<file path="src/rtl/if_fetch_ctrl.sv">
// Fetch-stage controller: owns the fetch PC, runs a one-outstanding sram-like instruction port,
// and hands fetched instructions to IF/ID with branch (post delay slot) and exception redirects.
module if_fetch_ctrl #(
  parameter logic [31:0] RESET_PC = 32'hbfc0_0000
) (
  input  logic        clk,
  input  logic        rst,
  input  logic        stallF,
  input  logic        flush_excM,
  input  logic [31:0] pc_excM,
  input  logic        branch_redirectD,
  input  logic [31:0] branch_targetD,
  input  logic        is_branch_jumpD,
  input  logic        inst_tlb_refill_i,
  input  logic        inst_tlb_invalid_i,
  output logic        inst_req,
  output logic [31:0] inst_addr,
  input  logic        inst_addr_ok,
  input  logic        inst_data_ok,
  input  logic [31:0] inst_rdata,
  output logic [31:0] pcF,
  output logic [31:0] pc_plus4F,
  output logic [31:0] instrF,
  output logic        is_in_delayslot_iF,
  output logic        inst_tlb_refillF,
  output logic        inst_tlb_invalidF,
  output logic        validF,
  output logic        i_stall
);

  localparam int unsigned XLEN = 32;
  localparam logic [XLEN-1:0] PC_STEP = XLEN'(4);

  typedef enum logic [1:0] {
    S_REQ  = 2'd0,
    S_WAIT = 2'd1,
    S_DONE = 2'd2
  } state_t;

  state_t          r_state, w_state_nxt;
  logic [XLEN-1:0] r_pc, w_pc_nxt;
  logic [XLEN-1:0] r_pc4, w_pc4_nxt;
  logic [XLEN-1:0] r_instr, w_instr_nxt;
  logic [XLEN-1:0] r_br_tgt, w_br_tgt_nxt;
  logic [XLEN-1:0] r_exc_tgt, w_exc_tgt_nxt;
  logic            r_refill, w_refill_nxt;
  logic            r_invalid, w_invalid_nxt;
  logic            r_pend_br, w_pend_br_nxt;
  logic            r_pend_exc, w_pend_exc_nxt;
  logic            r_discard, w_discard_nxt;

  logic            w_fault;
  logic            w_valid;
  logic            w_handoff;
  logic            w_req;
  logic [XLEN-1:0] w_next_pc;

  assign w_fault   = inst_tlb_refill_i | inst_tlb_invalid_i;
  assign w_valid   = (r_state == S_DONE);
  assign w_handoff = w_valid & ~stallF;
  assign w_req     = (r_state == S_REQ) & ~w_fault & ~rst;

  // Redirect priority: live exception, pending exception, branch, sequential
  assign w_next_pc = flush_excM                   ? pc_excM   :
                     r_pend_exc                   ? r_exc_tgt :
                     branch_redirectD             ? branch_targetD :
                     r_pend_br                    ? r_br_tgt  :
                                                    r_pc4;

  always_comb begin
    w_state_nxt    = r_state;
    w_pc_nxt       = r_pc;
    w_pc4_nxt      = r_pc4;
    w_instr_nxt    = r_instr;
    w_br_tgt_nxt   = r_br_tgt;
    w_exc_tgt_nxt  = r_exc_tgt;
    w_refill_nxt   = r_refill;
    w_invalid_nxt  = r_invalid;
    w_pend_br_nxt  = r_pend_br;
    w_pend_exc_nxt = r_pend_exc;
    w_discard_nxt  = r_discard;

    // A taken branch waits for its delay slot to be handed off first
    if (flush_excM) begin
      w_pend_br_nxt = 1'b0;
    end else if (branch_redirectD && !w_handoff) begin
      w_pend_br_nxt = 1'b1;
      w_br_tgt_nxt  = branch_targetD;
    end

    unique case (r_state)
      S_REQ: begin
        if (w_fault) begin
          if (flush_excM || r_pend_exc) begin
            w_pc_nxt       = w_next_pc;
            w_pc4_nxt      = w_next_pc + PC_STEP;
            w_pend_exc_nxt = 1'b0;
          end else begin
            w_refill_nxt  = inst_tlb_refill_i;
            w_invalid_nxt = inst_tlb_invalid_i;
            w_instr_nxt   = '0;
            w_state_nxt   = S_DONE;
          end
        end else if (flush_excM) begin
          // Address must stay put until accepted; the reply is dropped afterwards
          w_pend_exc_nxt = 1'b1;
          w_exc_tgt_nxt  = pc_excM;
          if (inst_addr_ok) begin
            w_discard_nxt = 1'b1;
            w_state_nxt   = S_WAIT;
          end
        end else if (inst_addr_ok) begin
          if (r_pend_exc) begin
            w_discard_nxt = 1'b1;
          end
          w_state_nxt = S_WAIT;
        end
      end

      S_WAIT: begin
        if (flush_excM) begin
          w_pend_exc_nxt = 1'b1;
          w_exc_tgt_nxt  = pc_excM;
          w_discard_nxt  = 1'b1;
        end
        if (inst_data_ok) begin
          if (r_discard || flush_excM) begin
            w_pc_nxt       = w_next_pc;
            w_pc4_nxt      = w_next_pc + PC_STEP;
            w_discard_nxt  = 1'b0;
            w_pend_exc_nxt = 1'b0;
            w_state_nxt    = S_REQ;
          end else begin
            w_instr_nxt = inst_rdata;
            w_state_nxt = S_DONE;
          end
        end
      end

      S_DONE: begin
        if (flush_excM || w_handoff) begin
          w_pc_nxt       = w_next_pc;
          w_pc4_nxt      = w_next_pc + PC_STEP;
          w_instr_nxt    = '0;
          w_refill_nxt   = 1'b0;
          w_invalid_nxt  = 1'b0;
          w_pend_exc_nxt = 1'b0;
          w_state_nxt    = S_REQ;
          if (w_handoff) begin
            w_pend_br_nxt = 1'b0;
          end
        end
      end

      default: begin
        w_state_nxt = S_REQ;
      end
    endcase
  end

  always_ff @(posedge clk) begin
    if (rst) begin
      r_state <= S_REQ;
    end else begin
      r_state <= w_state_nxt;
    end
  end

  always_ff @(posedge clk) begin
    if (rst) begin
      r_pc       <= RESET_PC;
      r_pc4      <= RESET_PC + PC_STEP;
      r_instr    <= '0;
      r_br_tgt   <= '0;
      r_exc_tgt  <= '0;
      r_refill   <= 1'b0;
      r_invalid  <= 1'b0;
      r_pend_br  <= 1'b0;
      r_pend_exc <= 1'b0;
      r_discard  <= 1'b0;
    end else begin
      r_pc       <= w_pc_nxt;
      r_pc4      <= w_pc4_nxt;
      r_instr    <= w_instr_nxt;
      r_br_tgt   <= w_br_tgt_nxt;
      r_exc_tgt  <= w_exc_tgt_nxt;
      r_refill   <= w_refill_nxt;
      r_invalid  <= w_invalid_nxt;
      r_pend_br  <= w_pend_br_nxt;
      r_pend_exc <= w_pend_exc_nxt;
      r_discard  <= w_discard_nxt;
    end
  end

  assign inst_req           = w_req;
  assign inst_addr          = r_pc;
  assign pcF                = r_pc;
  assign pc_plus4F          = r_pc4;
  assign instrF             = r_instr;
  assign inst_tlb_refillF   = r_refill;
  assign inst_tlb_invalidF  = r_invalid;
  assign validF             = w_valid;
  assign i_stall            = ~w_valid;
  assign is_in_delayslot_iF = is_branch_jumpD & w_valid;

endmodule

</file>
<file path="config.mk">
export PLATFORM = asap7
export DESIGN_NAME = if_fetch_ctrl
export DESIGN_NICKNAME = d
export VERILOG_FILES = /design/src/rtl/if_fetch_ctrl.sv
export SDC_FILE = /design/constraint.sdc
export NUM_CORES = 1
export LEC_CHECK = 0
export BUFFER_PORTS_ARGS = -buffer_cell BUFx2_ASAP7_75t_R
export CORE_ASPECT_RATIO = 1.5
export CORE_UTILIZATION = 37
export CORNER = TC
export DETAILED_ROUTE_END_ITERATION = 6
export GPL_ROUTABILITY_DRIVEN = 1
export RECOVER_POWER = 25
export SLEW_MARGIN = 20
export SYNTH_ARGS = -nofsm -noshare
export SYNTH_HDL_FRONTEND = slang
export SYNTH_SLANG_ARGS = --single-unit
</file>
<file path="constraint.sdc">
# times in ps, capacitances in fF
create_clock -name clk -period 1040 [get_ports clk]
set_input_delay 156 -clock clk [delete_from_list [all_inputs] [get_ports clk]]
set_output_delay 156 -clock clk [all_outputs]
set_load 1 [all_outputs]
</file>
=== Yosys cells after proc, flatten, opt, wreduce, memory -nomap -nowiden ===
Cells that the tools add are included.

* Register bits: 167
* Bits of input ports: 106
* Output and inout port bits: 134
* Logic and storage cells: 113

* Add/subtract/negate cells: 1
* Equal/unequal tests: 15
* Muxes and demuxes: 59
* Bitwise gates (word level): 10
* Reduce and logical (&&, ||, !) cells: 17

{| class="wikitable"
|+ Operators with widths
! operator !! number
|-
| 2-to-1 mux 32 bit || 21
|-
| one-hot mux 32 bit (3 select lines) || 3
|-
| one-hot mux 32 bit (2 select lines) || 1
|-
| adder 32 x 3 -> 32 bit (second input constant) || 1
|-
| 2-to-1 mux 1 bit || 23
|-
| inequality test 2 bit (second input constant) || 7
|-
| 2-to-1 mux 2 bit || 6
|-
| AND reduction 4 bit || 3
|-
| AND reduction 6 bit || 2
|-
| inequality test 3 bit (second input constant) || 3
|-
| one-hot mux 1 bit (2 select lines) || 3
|-
| one-hot mux 2 bit (3 select lines) || 1
|-
| NOT 1 bit || 5
|-
| bitwise AND 1 bit || 4
|-
| inequality test 2 x 1 -> 1 bit (second input constant) || 2
|-
| AND reduction 2 bit || 2
|-
| nonzero test 2 bit || 2
|-
| logical OR 1 bit || 3
|-
| inequality test 3 x 2 -> 1 bit (second input constant) || 1
|-
| one-hot mux 1 bit (3 select lines) || 1
|-
| AND reduction 3 bit || 1
|-
| nonzero test 3 bit || 1
|-
| == test 2 x 1 -> 1 bit (second input constant) || 1
|-
| == test 2 bit (second input constant) || 1
|-
| 4 further kinds || 4
|}

=== Logic depth before layout (Yosys ltp) ===
Gate-level depths: netlist (run 1).

* Word-level depth: 9
* Mapped depth: 11
* Mapped depth without buffers: 8

=== Least setup slack after synthesis (run 1) ===
No wires, ideal clock.

* Path type: input -> register
* Start point: input port branch_redirectD
* End point: register r_pc4[23], in the netlist pc_plus4F[23]
* Library setup time: 20.1 ps
* Arrival time: 452.2 ps
* Required time: 1019.9 ps
* Setup slack: 567.7 ps
* Stages: 11
* Path buffers: 3
* Path through: BUFx6f INVx2 BUFx3 OA211x2 AOI22x1 AND5x2 AND4x2 AND4x1 BUFx3 OR4x1 AND3x2

* Longest elaborated chain between the ends: 7
* Elaborated cells on any way between the ends: 10
* Those cells by class: add/sub (1); mux (9)

{| class="wikitable"
|+ RTL lines
! element !! RTL line !! RTL
|-
| start, declared || 11 || <nowiki>input logic branch_redirectD,</nowiki>
|-
| 2-to-1 mux 32 bit (*) || 66 || <nowiki>branch_redirectD ? branch_targetD :</nowiki>
|-
| 2-to-1 mux 32 bit (*) || 65 || <nowiki>r_pend_exc ? r_exc_tgt :</nowiki>
|-
| 2-to-1 mux 32 bit (*) || 64 || <nowiki>assign w_next_pc = flush_excM ? pc_excM :</nowiki>
|-
| adder 32 x 3 -> 32 bit (*) || 96, 129, 143 ||
|-
| 2-to-1 mux 32 bit (on tied branches) || 127, 94 ||
|-
| 2-to-1 mux 32 bit (on tied branches) || 126, 93 ||
|-
| one-hot mux 32 bit (3 select lines) (*) || 91 || <nowiki>unique case (r_state)</nowiki>
|-
| end signal, assigned || 172 || <nowiki>r_pc4 <= RESET_PC + PC_STEP;</nowiki>
|-
| end signal, assigned || 183 || <nowiki>r_pc4 <= w_pc4_nxt;</nowiki>
|-
| end, declared || 42 || <nowiki>logic [XLEN-1:0] r_pc4, w_pc4_nxt;</nowiki>
|}

Every way passes the cells marked *; elsewhere a longest branch is shown, timed or not. The select of a mux whose other input is x is not followed.
A chain may end at the register's enable or synchronous reset.

=== Worst setup path in the final report (run 1) ===
* Start point: input port flush_excM
* End point: register r_pc4[23], in the netlist pc_plus4F[23]

* Longest elaborated chain between the ends: 5
* Elaborated cells on any way between the ends: 15
* Those cells by class: add/sub (1); eq/ne (3); mux (7); reduce/logical (4)

{| class="wikitable"
|+ RTL lines
! element !! RTL line !! RTL
|-
| start, declared || 9 || <nowiki>input logic flush_excM,</nowiki>
|-
| 2-to-1 mux 32 bit || 64 ||
|-
| adder 32 x 3 -> 32 bit || 96, 129, 143 ||
|-
| 2-to-1 mux 32 bit (on tied branches) || 127, 94 ||
|-
| 2-to-1 mux 32 bit (on tied branches) || 126, 93 ||
|-
| one-hot mux 32 bit (3 select lines) || 91 ||
|}

Several ways; a longest one is shown, not always the timed one. The select of a mux whose other input is x is not followed.

==> impl_metrics.env, run 1 <==
export IMPL_cts_sinks=165
export IMPL_max_slew_margin_pct=23.18
export IMPL_wl_m2_um=1420
export IMPL_yosys_area_top_type="DFFHQNx1"
export IMPL_fmax_ghz=1.440
export IMPL_path_clk_slew_ps=13
export IMPL_yosys_area_top_type_share_pct=36.11
export IMPL_diodes=0
export IMPL_die_area_um2=441.5
export IMPL_timing_rr_start="r_pend_br"
export IMPL_crit_chain="BUFx2 > INVx2 > AND3x2 > AO32x1 > AND3x1 > AND4x2 > AND4x1 > OR4x1 > AND3x2"
export IMPL_grt_ovfl_total=0
export IMPL_critical_path_top_delay_family="simple AND/OR/NAND/NOR gates"
export IMPL_crit_start="flush_excM"
export IMPL_grtUsagem3_pct=16.29
export IMPL_m4_usage_pct=3.237
export IMPL_synth_seq_cells=165
export IMPL_cts_buffer_depth=2
export IMPL_io_pin_count=240
export IMPL_clock_root_buffer="BUFx8"
export IMPL_layout_common_cells="BUFx2, NAND2x1, DFFHQNx1"
export IMPL_cts_htree_levels=4
export IMPL_fin_crit_sh_pct=66.76
export IMPL_hold_violations=0
export IMPL_dp_final_hpwl_um=2479
export IMPL_syn_area_per_cell_um2=0.1207
export IMPL_drt_initial_drc_count=204
export IMPL_m2_usage_pct=22.83
export IMPL_grt_max_degree=74
export IMPL_ir_worst_vdd_mv=1.856
export IMPL_die_w_um=17.49
export IMPL_rows=85
export IMPL_reg2regPathDepth=8
export IMPL_setup_violations=0
export IMPL_routed_via_density=7.218
export IMPL_dp_cells=1400
export IMPL_syn_to_final_growth_pct=16.22
export IMPL_coreArea_um2=354.4
export IMPL_cpMostUsedCell="AND3x2"
export IMPL_wire_per_inst_um=2.368
export IMPL_postRouteAntennaNets=0
export IMPL_die_y_um=25.24
export IMPL_crit_arrival_ps=754
export IMPL_syn_inst=1104
export IMPL_setup_tns_ps=0
export IMPL_cp_required_ps=1099
export IMPL_cp_max_fo=42
export IMPL_cts_repair_timing_setup_buffer_count=0
export IMPL_wl_um=3389
export IMPL_grt_pass1_wl_um=5129
export IMPL_yosys_warnings=1
export IMPL_synth_seq_area_share_pct=36.11
export IMPL_outcome="finished clean"
export IMPL_nNetsFinal=1355
export IMPL_routabilityCongestion=0.5556
export IMPL_ctsResizeCount=0
export IMPL_p_leak_uw=0.1389
export IMPL_grt_usage_pct=9.147
export IMPL_fin_hold_ws_ps=64.71
export IMPL_wl_m3_um=1485
export IMPL_hp_class="reg2reg"
export IMPL_synth_area_um2=133.2
export IMPL_crit_buf_inv=2
export IMPL_top_usage_layer="M2"
export IMPL_cp_end_kind="flop"
export IMPL_final_cells=1431
export IMPL_port_buffers=239
export IMPL_critical_path_depth=9
export IMPL_r2r_slack_ps=408
export IMPL_cap_violations=0
export IMPL_hold_buffers=0
export IMPL_cts_buffers=17
export IMPL_clk_latency_ps=80
export IMPL_finalMaxSlewViolations=0
export IMPL_synth_fp_nets=1210
export IMPL_drtPass1Iterations=4
export IMPL_crit_type="in2reg"
export IMPL_fin_skew_ps=7.043
export IMPL_worst_pin_slew_ps=245.8
export IMPL_start_util_pct=37.59
export IMPL_yosysUniqueCellTypes=37
export IMPL_crit_end="pc_plus4F[23]"
export IMPL_route_m4_wl_um=389
export IMPL_final_common_cell="BUFx2"
export IMPL_cpPeakStageDelay_ps=108
export IMPL_ys_async_sr_fraction_pct=0
export IMPL_period_needed_ps=694.4
export IMPL_cts_tree="done"
export IMPL_synthFlopType="DFFHQNx1"
export IMPL_crit_slowest_cell="INVx2"
export IMPL_grt_pass1_vias=9151
export IMPL_rsz0062_at_grt="false"
export IMPL_p_per_area_mw_per_mm2=4866
export IMPL_via_count=10330
export IMPL_drive_gt1_share_pct=44.49
export IMPL_worst_setup_path_start_kind="primary input"
export IMPL_drt_drc_violations_left=0
export IMPL_reg2reg_to="pc_plus4F[23]"
export IMPL_synth_area_leaders="DFFHQNx1, NAND2x1, OA211x2"
Yosys cell counts (7+ instances only):
library cell and n:
AND2x2 55, AND3x1 71, AND4x1 12, AO21x1 53
AO31x2 7, AO32x1 18, AOI21x1 7, BUFx2 105
BUFx3 9, DFFHQNx1 165, INVx1 112, NAND2x1 165
NOR2x1 39, OA211x2 110, OA21x2 45, OR2x2 36
OR3x1 32
power breakdown:
part	internal [uW]	switching [uW]	total [uW]
registers	245	26.0	271
logic	115	128	244
clock network	155	83.9	239
total	515	238	753
tightest hold or removal path: cells and delay by family (launching register included):
kind	cells	cell delay, ps
and+or+nand+nor	1	19
AOI/OAI and AO/OA	1	7
DFF	1	52
per-layer routing:
metal	vias up	part of all wire (%)
M7	-	0
M4	100	11
M3	701	44
M6	0	0
M2	5550	42
M5	0	2.8
M1	3978	-
cell type report:
type / instances / area [um2]
Clock buffer: 25 / 7.436
Multi-Input combinational cell: 703 / 70.55
Inverter: 116 / 5.147
Clock inverter: 6 / 0.5686
Tap cell: 170 / 4.957
Sequential cell: 165 / 48.14
Timing Repair Buffer: 246 / 18.04
Fill cell: 1805 / 199.6
registers in the layout (all words and copies together) (netlist names), 2 cells and up:
name       flops
r_state        2
pc_plus4F     30
inst_addr     32
r_exc_tgt     32
r_br_tgt      32
instrF        32
per-stage QoR:
step                util [%]  instance area, um2  setup slack, ps  power [uW]
floorplan                  -               133.2            567.7       469.6
global placement       41.43               146.9            286.7       520.6
detailed placement     41.43               146.9            278.1       520.3
CTS                    43.69               154.9            361.1       758.4
global route           43.69               154.8            327.2       778.4
finish                 43.69               154.8            345.7       753.4
cell families after synthesis:
group / share of synthesized area, %
compound gates: 22.96
xor+xnor: 1.466
buf+inv: 10.93
flops: 36.11
simple gates: 28.53
worst min path at each step:
stage / slack, ps / cells past startpoint / endpoint / startpoint
after floorplan: 61 / 2 / pc_plus4F[14] / pc_plus4F[14]
after global placement: 64 / 2 / pc_plus4F[14] / pc_plus4F[14]
after detailed placement: 64 / 2 / pc_plus4F[14] / pc_plus4F[14]
after CTS: 65 / 2 / pc_plus4F[14] / pc_plus4F[14]
after global routing: 67 / 2 / pc_plus4F[14] / pc_plus4F[14]
final: 65 / 2 / pc_plus4F[14] / pc_plus4F[14]
(Power assumes the default switching activity.)
==> run 2, diff against run 1 <==
clock period = 700 ps   (was 1040 ps; I/O delays follow)
==> run 2 against run 1 <==
Net effect:
- die area did not move
- clock skew rose by 1.9 ps
- routed wire length rose by 1.8%
- worst setup slack got worse by 190 ps
- hold slack got worse by 9.6 ps
- final cell count rose by 0.35%
- flip-flop and latch count did not move
- clock-buffer cell count fell by 2
- critical endpoint unchanged
==> impl_metrics.env, run 2 (synthesized netlist as in run 1, its figures left out) <==
export IMPL_crit_arrival_ps=613
export IMPL_port_buffers=239
export IMPL_drtPass1Iterations=4
export IMPL_drt_initial_drc_count=201
export IMPL_internal_power_uw=745.6
export IMPL_swShare_pct=32.72
export IMPL_hp_class="in2reg"
export IMPL_postRouteAntennaNets=0
export IMPL_grt_pass1_vias=9071
export IMPL_cts_sinks=165
export IMPL_drt_drc_violations_left=0
export IMPL_grt_usage_pct=9.217
export IMPL_cp_max_fo=23
export IMPL_hold_buffers=0
export IMPL_preCtsSetupSlack_ps=145.7
export IMPL_diodes=0
export IMPL_p_per_area_mw_per_mm2=7140
export IMPL_pwr_share_clk_pct=30.9
export IMPL_grt_ovfl_total=0
export IMPL_cts_buffers=17
export IMPL_finalMaxSlewViolations=0
export IMPL_crit_slowest_cell="DFFHQNx2"
export IMPL_layout_common_cells="BUFx2, NAND2x1, DFFHQNx1"
export IMPL_die_area_um2=441.5
export IMPL_p_switching_uw=362.7
export IMPL_fin_ws_ps=152.5
export IMPL_dp_final_hpwl_um=2523
export IMPL_rsz0062_at_grt="false"
export IMPL_clock_root_buffer="BUFx8"
export IMPL_via_count=10350
export IMPL_cpPeakStageDelay_ps=101
export IMPL_fin_skew_ps=8.950
export IMPL_p_leak_uw=0.1391
export IMPL_coreArea_um2=354.4
export IMPL_io_pin_count=240
export IMPL_path_clk_slew_ps=15
export IMPL_crit_chain="INVx1 > AO21x1 > AOI22x1 > AND3x1 > AND4x2 > AND4x1 > OR4x1 > AND3x2"
export IMPL_cp_end_kind="flop"
export IMPL_max_slew_margin_pct=13.24
export IMPL_period_needed_ps=547.5
export IMPL_cts_repair_timing_setup_buffer_count=0
export IMPL_final_common_cell="BUFx2"
export IMPL_routabilityCongestion=0.5616
export IMPL_final_cells=1436
export IMPL_ctsResizeCount=0
export IMPL_cts_buffer_depth=2
export IMPL_seq_power_share_pct=36.3
export IMPL_worst_setup_path_start_kind="flop"
export IMPL_drive_gt1_share_pct=44.71
export IMPL_critical_path_depth=8
export IMPL_crit_type="reg2reg"
export IMPL_postLayoutCoreUtil_pct=43.80
export IMPL_fmax_ghz=1.827
export IMPL_crit_buf_inv=1
export IMPL_critical_path_top_delay_family="simple AND/OR/NAND/NOR gates"
export IMPL_cts_tree="done"
export IMPL_setup_tns_ps=0
export IMPL_die_y_um=25.24
export IMPL_wl_um=3450
export IMPL_reg2regPathDepth=8
export IMPL_routed_via_density=7.209
export IMPL_nNetsFinal=1359
export IMPL_ir_worst_vdd_mv=2.367
export IMPL_fin_hold_ws_ps=55.06
export IMPL_fillCellCount=1848
export IMPL_worst_pin_slew_ps=277.6
export IMPL_cap_violations=0
export IMPL_grt_max_degree=90
export IMPL_syn_to_final_growth_pct=16.52
export IMPL_die_w_um=17.49
export IMPL_wire_per_inst_um=2.403
export IMPL_hold_violations=0
export IMPL_dp_cells=1404
export IMPL_setup_violations=0
export IMPL_cp_required_ps=765
export IMPL_grt_pass1_wl_um=5139
export IMPL_cts_htree_levels=4
export IMPL_outcome="finished clean"
export IMPL_combPwrFrac_pct=32.8
export IMPL_fin_crit_sh_pct=78.21
export IMPL_min_path_cells=2
export IMPL_start_util_pct=37.59
export IMPL_clk_latency_ps=83
export IMPL_rows=85
==> run 2: final timing paths <==
| check | to | start | slack [ps] |
|---|---|---|---|
| min reg2reg | pc_plus4F[14] | pc_plus4F[14] | 65 |
| max | pc_plus4F[23] | r_pend_exc | 153 |
| max reg2reg | pc_plus4F[23] | r_pend_exc | 153 |
| min | r_br_tgt[17] | branch_targetD[17] | 55 |
==> run 2: cell type report <==
type | count | area, um2 | area share, %
Multi-Input combinational cell | 703 | 70.55 | 45.45
Sequential cell | 165 | 48.14 | 31.01
Timing Repair Buffer | 250 | 18.60 | 11.98
Clock buffer | 23 | 6.692 | 4.311
Inverter | 116 | 5.147 | 3.315
Tap cell | 170 | 4.957 | 3.193
Clock inverter | 9 | 1.152 | 0.7419
==> run 2: worst register-to-register path: stages, from the launching register on <==
cell and delay, ps:
DFFHQNx2 101, INVx1 83, AO21x1 46, AOI22x1 29, AND3x1 66, AND4x2 81, AND4x1 71, OR4x1 29
AND3x2 27
==> run 2: metal layers <==
layer / routed length, um / vias to the layer above / GRT usage (%)
M7: 0 / - / 0
M6: 0 / 0 / 0
M5: 98 / 2 / 2.590
M4: 379 / 98 / 3.299
M3: 1525 / 645 / 16.53
M2: 1447 / 5621 / 22.93
M1: - / 3986 / -
==> run 2: power by group through the flow <==
stage	clock network, uW	registers [uW]	logic, uW
2_1_floorplan	0	400	298
3_3_place_gp	0	411	364
3_5_place_dp	0	411	364
4_1_cts	347	403	366
5_1_grt	355	405	384
6_report	343	402	363
==> run 2: per-stage QoR <==
step | total power, uW | area, um2
after floorplan | 697.7 | 133.2
final | 1108 | 155.2
after CTS | 1116 | 155.3
after global placement | 775.5 | 147.5
after global routing | 1144 | 155.2
after detailed placement | 775.2 | 147.5
==> run 3, diff against run 2 <==
ABC_AREA = 1   (was not set)
clock period = 545 ps   (was 700 ps; I/O delays follow)
==> run 3 against run 2 <==
Net effect:
- sequential share of layout area decreased by 2.4 points
- total power increased by 24%
- flip-flop and latch count unchanged
- first-iteration DRC count decreased by 18%
- global-route usage increased by 0.55 points
- routed wire length increased by 12%
- final cell count increased by 8.9%
- clock power increased by 29%
- worst setup slack got worse by 60 ps
- fmax increased by 21%
- critical path type unchanged
- largest cell class unchanged
==> impl_metrics.env, run 3 <==
export IMPL_routabilityCongestion=0.5584
export IMPL_die_area_um2=478.4
export IMPL_fin_skew_ps=7.167
export IMPL_finalMaxSlewViolations=0
export IMPL_hp_start="branch_targetD[24]"
export IMPL_clock_root_buffer="BUFx8"
export IMPL_drive_gt1_share_pct=33.62
export IMPL_grt_pass1_wl_um=5756
export IMPL_diodes=0
export IMPL_outcome="finished clean"
export IMPL_nNetsFinal=1479
export IMPL_hold_violations=0
export IMPL_holdPathEnd="r_br_tgt[24]"
export IMPL_grt_max_degree=65
export IMPL_dp_final_hpwl_um=2974
export IMPL_cts_htree_levels=4
export IMPL_rows=89
export IMPL_wl_m2_um=1265
export IMPL_period_needed_ps=452.6
export IMPL_p_leak_uw=0.1330
export IMPL_syn_to_final_growth_pct=15.69
export IMPL_via_count=10720
export IMPL_clk_latency_ps=81
export IMPL_final_common_cell="BUFx2"
export IMPL_reg2reg_to="pc_plus4F[13]"
export IMPL_ys_async_sr_fraction_pct=0
export IMPL_setup_tns_ps=0
export IMPL_synth_area_leaders="DFFHQNx1, NAND2x1, AOI21x1"
export IMPL_cts_repair_timing_setup_buffer_count=0
export IMPL_coreArea_um2=388.0
export IMPL_crit_start="r_state[1]"
export IMPL_p_per_area_mw_per_mm2=8180
export IMPL_setup_violations=0
export IMPL_yosys_area_top_type="DFFHQNx1"
export IMPL_synthFlopType="DFFHQNx1"
export IMPL_hold_buffers=0
export IMPL_cts_tree="done"
export IMPL_cap_violations=0
export IMPL_synth_area_um2=145.6
export IMPL_die_y_um=26.29
export IMPL_netlist_top_cells_count="INVx1, DFFHQNx1, NAND2x1"
export IMPL_wl_m3_um=2051
export IMPL_syn_area_per_cell_um2=0.1203
export IMPL_cp_max_fo=38
export IMPL_yosys_area_top_type_share_pct=33.05
export IMPL_layout_common_cells="BUFx2, INVx1, DFFHQNx1"
export IMPL_worst_pin_slew_ps=222.0
export IMPL_r2r_slack_ps=92
export IMPL_start_util_pct=37.52
export IMPL_yosys_warnings=1
export IMPL_drt_initial_drc_count=165
export IMPL_fmax_ghz=2.209
export IMPL_path_clk_slew_ps=15
export IMPL_grt_ovfl_total=0
export IMPL_wl_um=3859
export IMPL_port_buffers=239
export IMPL_yosysUniqueCellTypes=36
export IMPL_cp_end_kind="flop"
export IMPL_max_slew_margin_pct=30.63
export IMPL_reg2regPathDepth=10
export IMPL_min_path_cells=2
export IMPL_syn_inst=1210
export IMPL_grt_usage_pct=9.770
export IMPL_die_w_um=18.20
export IMPL_hp_class="in2reg"
export IMPL_io_pin_count=240
export IMPL_drtPass1Iterations=4
export IMPL_synth_seq_cells=165
export IMPL_routed_via_density=6.852
export IMPL_rsz0062_at_grt="false"
export IMPL_worst_setup_path_start_kind="flop"
export IMPL_fin_crit_sh_pct=83.05
export IMPL_crit_type="reg2reg"
export IMPL_cts_buffers=17
export IMPL_postRouteAntennaNets=0
export IMPL_ctsResizeCount=0
export IMPL_grt_pass1_vias=10210
export IMPL_route_m4_wl_um=419
export IMPL_synth_seq_area_share_pct=33.05
export IMPL_synth_fp_nets=1316
export IMPL_drt_drc_violations_left=0
export IMPL_timing_rr_start="r_state[1]"
export IMPL_synth_most_common_cell="INVx1"
export IMPL_ir_worst_vdd_mv=3.505
export IMPL_fin_hold_ws_ps=34.89
export IMPL_cts_buffer_depth=2
export IMPL_crit_arrival_ps=518
export IMPL_cts_sinks=165
export IMPL_wire_per_inst_um=2.467
export IMPL_cp_required_ps=611
-- run 3: area by class of cell --
| cell class | instances | area [um2] |
|---|---|---|
| clock buffers | 20 | 6.386 |
| well taps | 178 | 5.190 |
| flip-flops and latches | 165 | 48.13 |
| clock inverters | 12 | 2.260 |
| repair buffers | 259 | 19.35 |
| multi-input cells | 755 | 79.15 |
| inverters | 175 | 7.961 |
| fillers | 2017 | 219.6 |
-- run 3: routing by layer --
layer  global-route usage, %  part of all wire [%]  vias to the layer above
M7                         0                     0                        -
M6                         0                     0                        0
M5                     2.959                   3.2                        0
M4                     4.594                    11                      101
M3                     21.22                    53                      568
M2                     18.59                    33                     5786
M1                         -                     -                     4262
-- run 3: kinds of logic (layout without fill, tap and decap cells) --
| group | after synthesis | in the layout | synth area share [%] |
|---|---|---|---|
| buf+inv | 290 | 466 | 12.58 |
| flops | 165 | 165 | 33.05 |
| compound gates | 388 | 388 | 30.77 |
| simple gates | 362 | 362 | 23.05 |
| xor+xnor | 5 | 5 | 0.5508 |
-- run 3: how the worst max path moves through the flow --
stage | endpoint | slack (ps)
3_3_place_gp | pc_plus4F[30] | 102
3_5_place_dp | pc_plus4F[25] | 98
2_1_floorplan | pc_plus4F[25] | 187
4_1_cts | pc_plus4F[13] | 105
6_report | pc_plus4F[13] | 92
5_1_grt | pc_plus4F[13] | 73
-- run 3: metrics by stage --
stage | worst slack (ps) | instances | util [%] | power [uW] | area, um2
floorplan | 187.1 | 1210 | - | 850.2 | 145.6
global placement | 102.3 | 1532 | 41.18 | 949.5 | 159.8
detailed placement | 97.52 | 1532 | 41.18 | 949.9 | 159.8
CTS | 104.6 | 1564 | 43.41 | 1387 | 168.4
global route | 73.36 | 1564 | 43.41 | 1422 | 168.4
finish | 92.39 | 1564 | 43.41 | 1378 | 168.4
-- run 3: worst max-delay path: stages, from the launching register on --
cell and delay (ps):
DFFHQNx1 66, INVx1 26, NOR2x1 17, BUFx3 49, AO21x1 38, OR2x2 44, NOR2x2 39, BUFx6f 38
NAND2x1 46, OA21x2 31, OA21x2 21
-- run 3: power by group --
group	internal, uW	leakage [uW]	switching, uW
Sequential	449	0.0372	40.6
Clock	265	0.0117	176
Combinational	195	0.0841	252
Total	909	0.133	469
